**config.mk**
```make
export PLATFORM = ihp-sg13g2
export DESIGN_NAME = seqrec_feed_ctrl
export DESIGN_NICKNAME = d
export VERILOG_FILES = /design/src/rtl/seqrec_feed_ctrl.sv
export SDC_FILE = /design/constraint.sdc
export NUM_CORES = 1
export LEC_CHECK = 0
export BUFFER_PORTS_ARGS = -buffer_cell sg13g2_buf_2
export CAP_MARGIN = 0
export CORE_MARGIN = 24
export CORE_UTILIZATION = 49
export DETAILED_ROUTE_END_ITERATION = 7
export GPL_ROUTABILITY_DRIVEN = 0
export HOLD_SLACK_MARGIN = 0.05
export PLACE_DENSITY_LB_ADDON = 0.12
export SLEW_MARGIN = 15
export SYNTH_ARGS = -nofsm -noshare
export SYNTH_HDL_FRONTEND = slang
export SYNTH_SLANG_ARGS = --single-unit
```
**constraint.sdc**
```tcl
create_clock -name CLK -period 1.1 [get_ports CLK]
set_clock_uncertainty 0.1 [all_clocks]
set_input_delay 0.11 -clock CLK [delete_from_list [all_inputs] [get_ports CLK]]
set_output_delay 0.11 -clock CLK [all_outputs]
set_load 0.005 [all_outputs]
```
**src/rtl/seqrec_feed_ctrl.sv**
```systemverilog
// seqrec_feed_ctrl: feeds parallel words bit-serially to a sequence recognizer and collects its per-bit match map
module seqrec_feed_ctrl #(
  parameter int W = 8,
  parameter int Z_LAT = 0,
  parameter bit MSB_FIRST = 1'b1,
  localparam int CNT_W = $clog2(W + 1)
) (
  input  logic             CLK,
  input  logic             nRESET,
  input  logic             in_valid,
  output logic             in_ready,
  input  logic [W-1:0]     in_data,
  input  logic             abort,
  output logic             X,
  input  logic             Z,
  output logic             rec_clr,
  output logic             busy,
  output logic             done,
  output logic [CNT_W-1:0] match_cnt,
  output logic [W-1:0]     match_map
);
  localparam int PW = $clog2(W);
  localparam logic [CNT_W-1:0] WM1 = CNT_W'(W - 1);
  typedef enum logic [2:0] {IDLE, CLR, SHIFT, DRAIN, DONE} state_t;
  state_t state, nxt;
  logic [W-1:0] sh, shl;
  logic [CNT_W-1:0] idx;
  logic [1:0] dcnt;
  logic [PW-1:0] curPos, smpP;
  logic lastSlot, kill, fb, smpV;
  assign in_ready = state == IDLE;
  assign busy = state != IDLE;
  assign done = state == DONE;
  assign rec_clr = state == CLR;
  assign lastSlot = state == SHIFT && idx == WM1;
  assign kill = abort && busy && !done;
  assign fb = MSB_FIRST ? sh[W-1] : sh[0];
  assign shl = MSB_FIRST ? {sh[W-2:0], 1'b0} : {1'b0, sh[W-1:1]};
  assign curPos = MSB_FIRST ? PW'(WM1 - idx) : PW'(idx);
  always_comb begin
    nxt = state;
    case (state)
      IDLE:    if (in_valid) nxt = CLR;
      CLR:     nxt = SHIFT;
      SHIFT:   if (lastSlot) nxt = (Z_LAT == 0) ? DONE : DRAIN;
      DRAIN:   if (dcnt == 2'(Z_LAT - 1)) nxt = DONE;
      default: nxt = IDLE;
    endcase
    if (kill) nxt = IDLE;
  end
  always_ff @(posedge CLK or negedge nRESET)
    if (!nRESET) state <= IDLE;
    else state <= nxt;
  generate
    if (Z_LAT == 0) begin : g_direct
      assign smpV = state == SHIFT;
      assign smpP = curPos;
    end else begin : g_delay
      logic [Z_LAT-1:0] dv;
      logic [PW-1:0] dp [Z_LAT];
      always_ff @(posedge CLK or negedge nRESET)
        if (!nRESET) dv <= '0;
        else dv <= kill ? '0 : Z_LAT'({dv, state == SHIFT});
      always_ff @(posedge CLK) begin
        dp[0] <= curPos;
        for (int k = 1; k < Z_LAT; k++) dp[k] <= dp[k-1];
      end
      assign smpV = dv[Z_LAT-1];
      assign smpP = dp[Z_LAT-1];
    end
  endgenerate
  always_ff @(posedge CLK or negedge nRESET)
    if (!nRESET) begin
      sh <= '0;
      idx <= '0;
      dcnt <= '0;
      X <= 1'b0;
      match_cnt <= '0;
      match_map <= '0;
    end else begin
      sh <= (state == IDLE) ? in_data : shl;
      idx <= (state == SHIFT) ? idx + CNT_W'(1) : '0;
      dcnt <= (state == DRAIN) ? dcnt + 2'd1 : 2'd0;
      X <= !kill && (state == CLR || (state == SHIFT && !lastSlot)) && fb;
      if (state == IDLE && in_valid) begin
        match_cnt <= '0;
        match_map <= '0;
      end
      if (smpV && !kill) begin
        match_map[smpP] <= Z;
        match_cnt <= match_cnt + CNT_W'(Z);
      end
    end
endmodule

```
==> impl_metrics.py, run 1 <==
metrics = {
    "worst_hold_path": {
        "hold_path.class": "in2reg",
        "hold_end": "match_cnt[1]",
        "hp-start": "abort",
        "holdPathStages": 4,
    },
    "setup_path": {
        "critical_path_class": "in2reg",
        "reg2reg_from": "state[1]",
        "reg2regPathDepth": 5,
        "r2r_end": "match_map[3]",
        "crit_buf_inv": 2,
        "rrSetupSlack_ps": 60,
        "cp_cell_sequence": "dlygate4sd3_1 -> buf_2 -> nand3_1 -> or2_1 -> a21o_1 -> a21o_1",
        "cp-end-kind": "flop",
        "crit_family": "buffers and inverters",
        "crit_path_start_kind": "input pin",
        "cp_data_required_time_ps": 1100,
        "cpMostUsedCell": "a21o_1",
        "cp_max_fo": 5,
        "crit_arrival_ps": 1060,
        "slowest_delay_ps": 350,
        "slowest_stage": "dlygate4sd3_1",
    },
    "layout": {
        "fill_cells": 228,
        "final_common_cell": "buf_2",
        "n_antenna_cell": 0,
        "final_cell_mix": "buf_2 (33), dfrbpq_1 (28), mux2_1 (15)",
        "nets": 207,
        "drive_above_1_share": 0.294,
        "areaGrowthSynthToFinish_pct": 31.3,
        "fin_util": 0.672,
    },
    "detailed_routing": {
        "first_iter_violations": 95,
        "routedWlPerCell_um": 22.8,
        "wl_metal4_um": 83,
        "detail-route-antenna-nets": 0,
        "wl_metal2_mm": 2.32,
        "drc": 0,
        "first_pass_iters": 4,
        "metal3_length_mm": 2.02,
        "vias": 1080,
        "via_per_inst": 5.57,
        "wirelength_mm": 4.43,
    },
    "timing": {
        "setup_viol": 0,
        "fmax_mhz": 949,
        "layout_worst_path_cycle_share": 0.958,
        "slew_viol_final": 0,
        "holdWs_ps": 99.6,
        "period_needed_ps": 1050,
        "slew-limit-headroom": 0.910,
        "tightest_slew_ps": 225,
        "rsz0062_at_grt": "true",
        "hold_viol_final": 0,
        "drv_fanout": 0,
    },
    "die": {
        "nWellTaps": 0,
        "floorplan.die_area_um2": 14200,
        "fp.coreArea_um2": 4830,
        "dieHeight_um": 119,
        "chipWidth_um": 119,
        "rows": 18,
        "start_util": 0.512,
        "boundaryPins": 30,
    },
    "grt": {
        "overflow": 0,
        "grt_max_degree": 9,
        "antenna_found_initial": 0,
        "grtUsageTotal": 0.0477,
        "grt_pass1_wl_mm": 7.21,
        "grt_pass1_vias": 1210,
    },
    "clock_tree": {
        "htree_levels": 3,
        "cts_tree": "done",
        "clk_pin_slew_ps": 40,
        "clock_sinks": 30,
        "cts_root_buffer": "buf_4",
        "clk_path_buf_depth": 2,
        "clkLatencyLatePin_ps": 220,
        "cts_buffers": 9,
    },
    "pwr": {
        "clockPowerShare": 0.170,
        "p_leak_nw": 122,
        "p_int_mw": 2.58,
        "p_switching_mw": 0.699,
        "powerDensity_nw_per_um2": 1010,
        "vdd_drop_max_v": 0.00565,
        "seqPwrFrac": 0.584,
        "swShare": 0.213,
        "p_comb_frac": 0.246,
    },
    "yosys": {
        "syn_inst": 125,
        "synth_area_per_cell_um2": 19.8,
        "synth_top_area_frac": 0.594,
        "syn_area_um2": 2470,
        "yosys_warnings": 1,
        "ys_ff_latch": 30,
        "syn_nets": 138,
        "synth.largest_area_cell": "dfrbpq_1",
        "ys_top_cells_by_area": "dfrbpq_1 (59%), mux2_1 (11%), nand2_1 (3.5%)",
        "ys_seq_area_frac": 0.594,
        "ys_types": 25,
    },
    "run_status": {
        "status": "completed",
    },
    "placed_design": {
        "io_buffers": 29,
        "dpl.hpwl_mm": 3.26,
    },
    "flow_run": {
        "cap_violations": 0,
    },
}
-- worst max-delay path by stage --
stage / startpoint / end / slack, ps / cells after the start
after CTS: state[0] / busy / 4 / 5
after detailed placement: state[1] / match_map[3] / 10 / 4
after floorplan: state[1] / match_map[3] / 50 / 4
after global routing: state[1] / match_map[3] / -5 / 5
final: Z / match_cnt[3] / 50 / 6
after global placement: state[1] / match_map[2] / 50 / 4
-- final cells by class --
| cell class | instances | area [µm²] | area share |
|---|---|---|---|
| flip-flops and latches | 30 | 1470 | 0.454 |
| multi-input cells | 89 | 980 | 0.302 |
| clock inverters | 2 | 10.9 | 0.00335 |
| inverters | 4 | 23.6 | 0.00727 |
| repair buffers | 60 | 628 | 0.193 |
| clock buffers | 9 | 131 | 0.0402 |
-- sequential cells by signal, indices dropped and copies added (netlist names) --
signal	cells
dcnt	2
match_map	8
sh	8
state	3
idx	4
X	1
match_cnt	4
-- power by group through the flow --
stage | Sequential [mW] | Clock [mW] | Combinational [mW]
finish | 1.92 | 0.558 | 0.806
global route | 1.94 | 0.617 | 0.897
CTS | 1.91 | 0.569 | 0.731
detailed placement | 1.93 | 0 | 0.675
global placement | 1.92 | 0 | 0.663
floorplan | 1.92 | 0 | 0.418
-- repair_timing --
action / in CTS / in global routing
resized for setup: 3 / 9
pin swaps: 2 / 3
setup buffers: 2 / 5
endpoints found under the setup margin: 3 / 11
hold buffers: 12 / 0
endpoints found under the hold margin: 14 / 0
-- routing by layer --
layer / vias to the layer above / part of all wire / track usage
Metal5: - / 0 / 0
Metal1: 591 / - / -
Metal2: 472 / 0.52 / 0.112
Metal4: 0 / 0.019 / 0
Metal3: 17 / 0.46 / 0.0819
-- cells in the mapped netlist, drive strengths merged --
| cell type | instances |
|---|---|
| nand2b | 4 |
| or2 | 3 |
| xor2 | 2 |
| nand2 | 14 |
| o21ai | 5 |
| nor2 | 9 |
| nand3 | 4 |
| dfrbpq | 30 |
| nor3 | 9 |
| nor4 | 2 |
| a21o | 2 |
| nor2b | 1 |
| nand4 | 1 |
| mux2 | 15 |
| and2 | 9 |
| nand3b | 1 |
| inv | 4 |
| buf | 2 |
| xnor2 | 1 |
| a21oi | 6 |
| a22oi | 1 |
-- worst min-delay path: stages --
cell	delay (ps)
buf_2	80
nor2_2	50
nand2_2	70
o21ai_1	70
-- per-stage QoR --
stage | area [µm²] | setup WS [ps] | std cells | total power, mW | setup TNS, ps
2_1_floorplan | 2470 | 54.2 | 125 | 2.34 | 0
3_5_place_dp | 2810 | 14.9 | 164 | 2.60 | 0
4_1_cts | 3180 | 3.69 | 189 | 3.21 | 0
5_1_grt | 3250 | -4.88 | 194 | 3.45 | -9.36
6_report | 3250 | 46.7 | 194 | 3.28 | 0
3_3_place_gp | 2810 | 52.2 | 164 | 2.59 | 0
-- kinds of logic (layout without fill, tap and decap cells) --
logic type,after synthesis,after routing,synth area share
xor+xnor,3,3,0.0176
buf+inv,6,75,0.0154
mux,15,15,0.110
simple gates,57,57,0.208
compound gates,14,14,0.0550
flops,30,30,0.594
No activity file was read; power rests on OpenSTA's default activity.
==> inputs of run 2 (changes only) <==
Clock period 1.1 ns to 0.87 ns, I/O delays scaled along.
==> impl_metrics.py, run 2 (synthesis results as in run 1) <==
metrics = {
    "run_status": {
        "status": "finished with violations",
        "violations": "negative setup slack",
    },
    "die": {
        "floorplan.die_area_um2": 14200,
        "dieHeight_um": 119,
        "start_util": 0.512,
        "nWellTaps": 0,
        "rows": 18,
        "fp.coreArea_um2": 4830,
        "boundaryPins": 30,
        "chipWidth_um": 119,
    },
    "pwr": {
        "vdd_drop_max_v": 0.0100,
        "p_leak_nw": 99.8,
        "total_power_mw": 4.83,
        "powerDensity_nw_per_um2": 1300,
    },
    "timing": {
        "slew-limit-headroom": 0.930,
        "rsz0062_at_grt": "true",
        "hold_viol_final": 0,
        "tightest_slew_ps": 175,
        "setup_viol": 27,
        "fmax_mhz": 926,
        "slew_viol_final": 0,
        "setup_ws_ps": -209,
        "tns_ps": -3590,
        "holdWs_ps": 42.5,
        "drv_fanout": 0,
        "layout_worst_path_cycle_share": 1.24,
        "period_needed_ps": 1080,
    },
    "detailed_routing": {
        "via_per_inst": 5.29,
        "vias": 1222,
        "first_pass_iters": 4,
        "routedWlPerCell_um": 21.6,
        "drc": 0,
        "wirelength_mm": 5.00,
        "detail-route-antenna-nets": 0,
        "first_iter_violations": 84,
    },
    "layout": {
        "reg_top3": "match_map: 8 flops, sh: 8 flops",
        "fin_util": 0.768,
        "fill_cells": 207,
        "final_cell_mix": "buf_1 (37), buf_2 (37), dfrbpq_1 (25)",
        "stdcell_area_um2": 3710,
        "drive_above_1_share": 0.346,
        "nets": 239,
        "areaGrowthSynthToFinish_pct": 50.2,
        "n_antenna_cell": 0,
        "layout.cells.non_filler": 231,
    },
    "setup_path": {
        "cp_max_fo": 5,
        "crit_arrival_ps": 1080,
        "critical_path_class": "reg2reg",
        "cp-end-kind": "flop",
        "crit_path_start_kind": "flop",
        "cp_data_required_time_ps": 870,
    },
    "placed_design": {
        "dpl.hpwl_mm": 3.38,
        "placedCellCount": 190,
        "place_area_um2": 3070,
        "io_buffers": 29,
        "dp_slack_ps": -158,
    },
    "clock_tree": {
        "clk_pin_slew_ps": 40,
        "cts_buffers": 9,
        "cts_root_buffer": "buf_4",
        "ctsHoldBuffers": 11,
        "cts_tree": "done",
        "htree_levels": 3,
        "clkLatencyLatePin_ps": 220,
        "clk_path_buf_depth": 2,
        "clock_sinks": 30,
    },
    "grt": {
        "antenna_found_initial": 0,
        "overflow": 0,
        "grtUsageTotal": 0.0526,
        "grt_pass1_wl_mm": 8.00,
        "grt_pass1_vias": 1284,
        "grt_max_degree": 9,
    },
    "worst_hold_path": {
        "hold_path.class": "in2reg",
    },
    "flow_run": {
        "cap_violations": 0,
    },
}
-- run 2: changes by cell type in the layout (fill, tap and decap cells not counted), moves of 3 or more --
| cell | change |
|---|---|
| buf_1 | +24 |
| nor2_1 | +3 |
| nor2_2 | -3 |
| buf_8 | +9 |
| dfrbpq_2 | +3 |
| a21oi_2 | +4 |
| a21oi_1 | -4 |
| buf_2 | +4 |
| dfrbpq_1 | -3 |
-- run 2: layout make-up --
cell class	count	area, µm²	area share
Multi-Input combinational cell	89	1020	0.274
Clock buffer	14	167	0.0449
Clock inverter	2	10.9	0.00293
Sequential cell	30	1480	0.398
Inverter	4	27.2	0.00733
Timing Repair Buffer	92	1010	0.273
-- run 2: worst paths after layout --
| path | from | slack [ps] | end | cells after the start |
|---|---|---|---|---|
| setup reg to reg | state[1] | -210 | sh[5] | 7 |
| hold / removal | in_valid | 40 | state[0] | 4 |
| hold reg to reg | sh[7] | 180 | X | 2 |
| min in group asynchronous | nRESET | 370 | sh[0] | 2 |
| setup / recovery | state[1] | -210 | sh[5] | 7 |
| max in group asynchronous | nRESET | 80 | match_cnt[0] | 3 |
-- run 2: critical path, stage by stage (launching register included) --
cell	delay, ps
dfrbpq_2	200
buf_8	80
nor3_2	90
buf_2	110
buf_8	80
buf_2	80
buf_8	70
mux2_1	150
-- run 2: repair_timing --
| action | CTS | global route |
|---|---|---|
| setup endpoints to repair | 31 | 32 |
| setup buffers | 12 | 7 |
| hold endpoints to repair | 15 | 1 |
| pin swaps | 5 | 7 |
| resized for setup | 12 | 20 |
-- run 2: routing by layer --
layer	track usage	share of wire	routed length, µm
Metal5	0	0	0
Metal4	0.00101	0.021	104
Metal3	0.0783	0.42	2090
Metal2	0.139	0.56	2800
-- run 2: where the power goes --
group / internal, mW / total, mW / switching [mW]
Sequential: 2.31 / 2.42 / 0.103
Combinational: 1.00 / 1.63 / 0.626
Clock: 0.449 / 0.783 / 0.335
==> inputs of run 3 (changes only) <==
Settings changed: SKIP_CTS_REPAIR_TIMING from default to 1.
==> impl_metrics.py, run 3 (synthesis results as in run 1) <==
metrics = {
    "run_status": {
        "status": "finished with violations",
        "violations": "negative setup slack",
    },
    "setup_path": {
        "cp_max_fo": 5,
        "crit_arrival_ps": 910,
        "slowest_delay_ps": 200,
        "cp_data_required_time_ps": 680,
        "cp_cell_sequence": "buf_8 -> buf_2 -> nand2b_2 -> nor2_2 -> buf_2",
        "slowest_stage": "dfrbpq_2",
        "rrSetupSlack_ps": -190,
        "critical_path_class": "reg2out",
        "cp-end-kind": "output pin",
        "cpMostUsedCell": "buf_2",
        "crit_path_start_kind": "flop",
    },
    "pwr": {
        "total_power_mw": 4.58,
        "vdd_drop_max_v": 0.0103,
        "powerDensity_nw_per_um2": 1270,
        "p_leak_nw": 104,
    },
    "clock_tree": {
        "clock_sinks": 30,
        "clkLatencyLatePin_ps": 220,
        "cts_root_buffer": "buf_4",
        "cts_tree": "done",
        "clk_path_buf_depth": 2,
        "cts_buffers": 9,
        "clk_pin_slew_ps": 40,
        "htree_levels": 3,
    },
    "timing": {
        "period_needed_ps": 1100,
        "tightest_slew_ps": 175,
        "hold_viol_final": 0,
        "rsz0062_at_grt": "true",
        "layout_worst_path_cycle_share": 1.26,
        "setup_viol": 26,
        "setup_ws_ps": -227,
        "slew-limit-headroom": 0.930,
        "slew_viol_final": 0,
        "drv_fanout": 0,
        "fmax_mhz": 911,
        "holdWs_ps": 40.9,
    },
    "worst_hold_path": {
        "hold_path.class": "in2reg",
    },
    "layout": {
        "areaGrowthSynthToFinish_pct": 45.4,
        "drive_above_1_share": 0.327,
        "final_common_cell": "buf_1",
        "reg_top3": "match_map: 8 flops, sh: 8 flops",
        "final_cell_mix": "buf_1 (40), buf_2 (34), dfrbpq_1 (25)",
        "n_antenna_cell": 0,
        "nets": 234,
        "fill_cells": 213,
    },
    "die": {
        "boundaryPins": 30,
        "rows": 18,
        "dieHeight_um": 119,
        "nWellTaps": 0,
        "start_util": 0.512,
        "chipWidth_um": 119,
        "floorplan.die_area_um2": 14200,
        "fp.coreArea_um2": 4830,
    },
    "grt": {
        "grt_max_degree": 9,
        "grt_pass1_wl_mm": 7.16,
        "grt_pass1_vias": 1212,
        "overflow": 0,
        "grtUsageTotal": 0.0469,
        "antenna_found_initial": 0,
    },
    "flow_run": {
        "cap_violations": 0,
    },
    "detailed_routing": {
        "routedWlPerCell_um": 21.6,
        "vias": 1200,
        "first_pass_iters": 4,
        "via_per_inst": 5.31,
        "metal3_length_mm": 2.04,
        "wirelength_mm": 4.89,
        "first_iter_violations": 96,
        "drc": 0,
        "wl_metal4_um": 65,
        "wl_metal2_mm": 2.79,
        "detail-route-antenna-nets": 0,
    },
    "placed_design": {
        "io_buffers": 29,
        "dpl.hpwl_mm": 3.38,
    },
}
[run 3: metrics by stage]
| step | setup TNS (ps) | std cells | area, µm² | worst slack (ps) | util |
|---|---|---|---|---|---|
| final | -3580 | 226 | 3600 | -227 | 0.744 |
| after detailed placement | -2540 | 190 | 3070 | -158 | 0.635 |
| after floorplan | -768 | 125 | 2500 | -122 | - |
| after global placement | -1780 | 190 | 3070 | -115 | 0.635 |
| after CTS | -3780 | 206 | 3250 | -300 | 0.672 |
| after global routing | -5040 | 226 | 3600 | -291 | 0.744 |
[run 3: layout make-up]
cell class	count	area, µm²	share of cell area
clock buffers	14	167	0.0464
repair buffers	87	889	0.247
multi-input cells	89	1020	0.285
flip-flops and latches	30	1480	0.411
inverters	4	27.2	0.00757
clock inverters	2	10.9	0.00303
[run 3: power breakdown]
group          internal [mW]  switching [mW]
registers               2.31           0.107
clock network          0.449           0.335
logic                  0.792           0.585
total                   3.56            1.03
[run 3: layer usage]
metal / vias up / share of wire / track usage
Metal1: 653 / - / -
Metal4: 0 / 0.013 / 0.00101
Metal2: 530 / 0.57 / 0.114
Metal3: 17 / 0.42 / 0.0768
Metal5: - / 0 / 0
[run 3: final timing paths]
path	cells past startpoint	end	start
min	4	state[0]	in_valid
min in group asynchronous	2	sh[0]	nRESET
min reg2reg	2	X	sh[7]
max reg2reg	6	sh[2]	state[1]
max	5	rec_clr	state[1]
max in group asynchronous	3	match_cnt[0]	nRESET
[run 3: critical path: cells and delay by family, from the launching register on]
kind	cells	cell delay [ps]
buf+inv	3	260
simple gates	2	230
flops	1	200
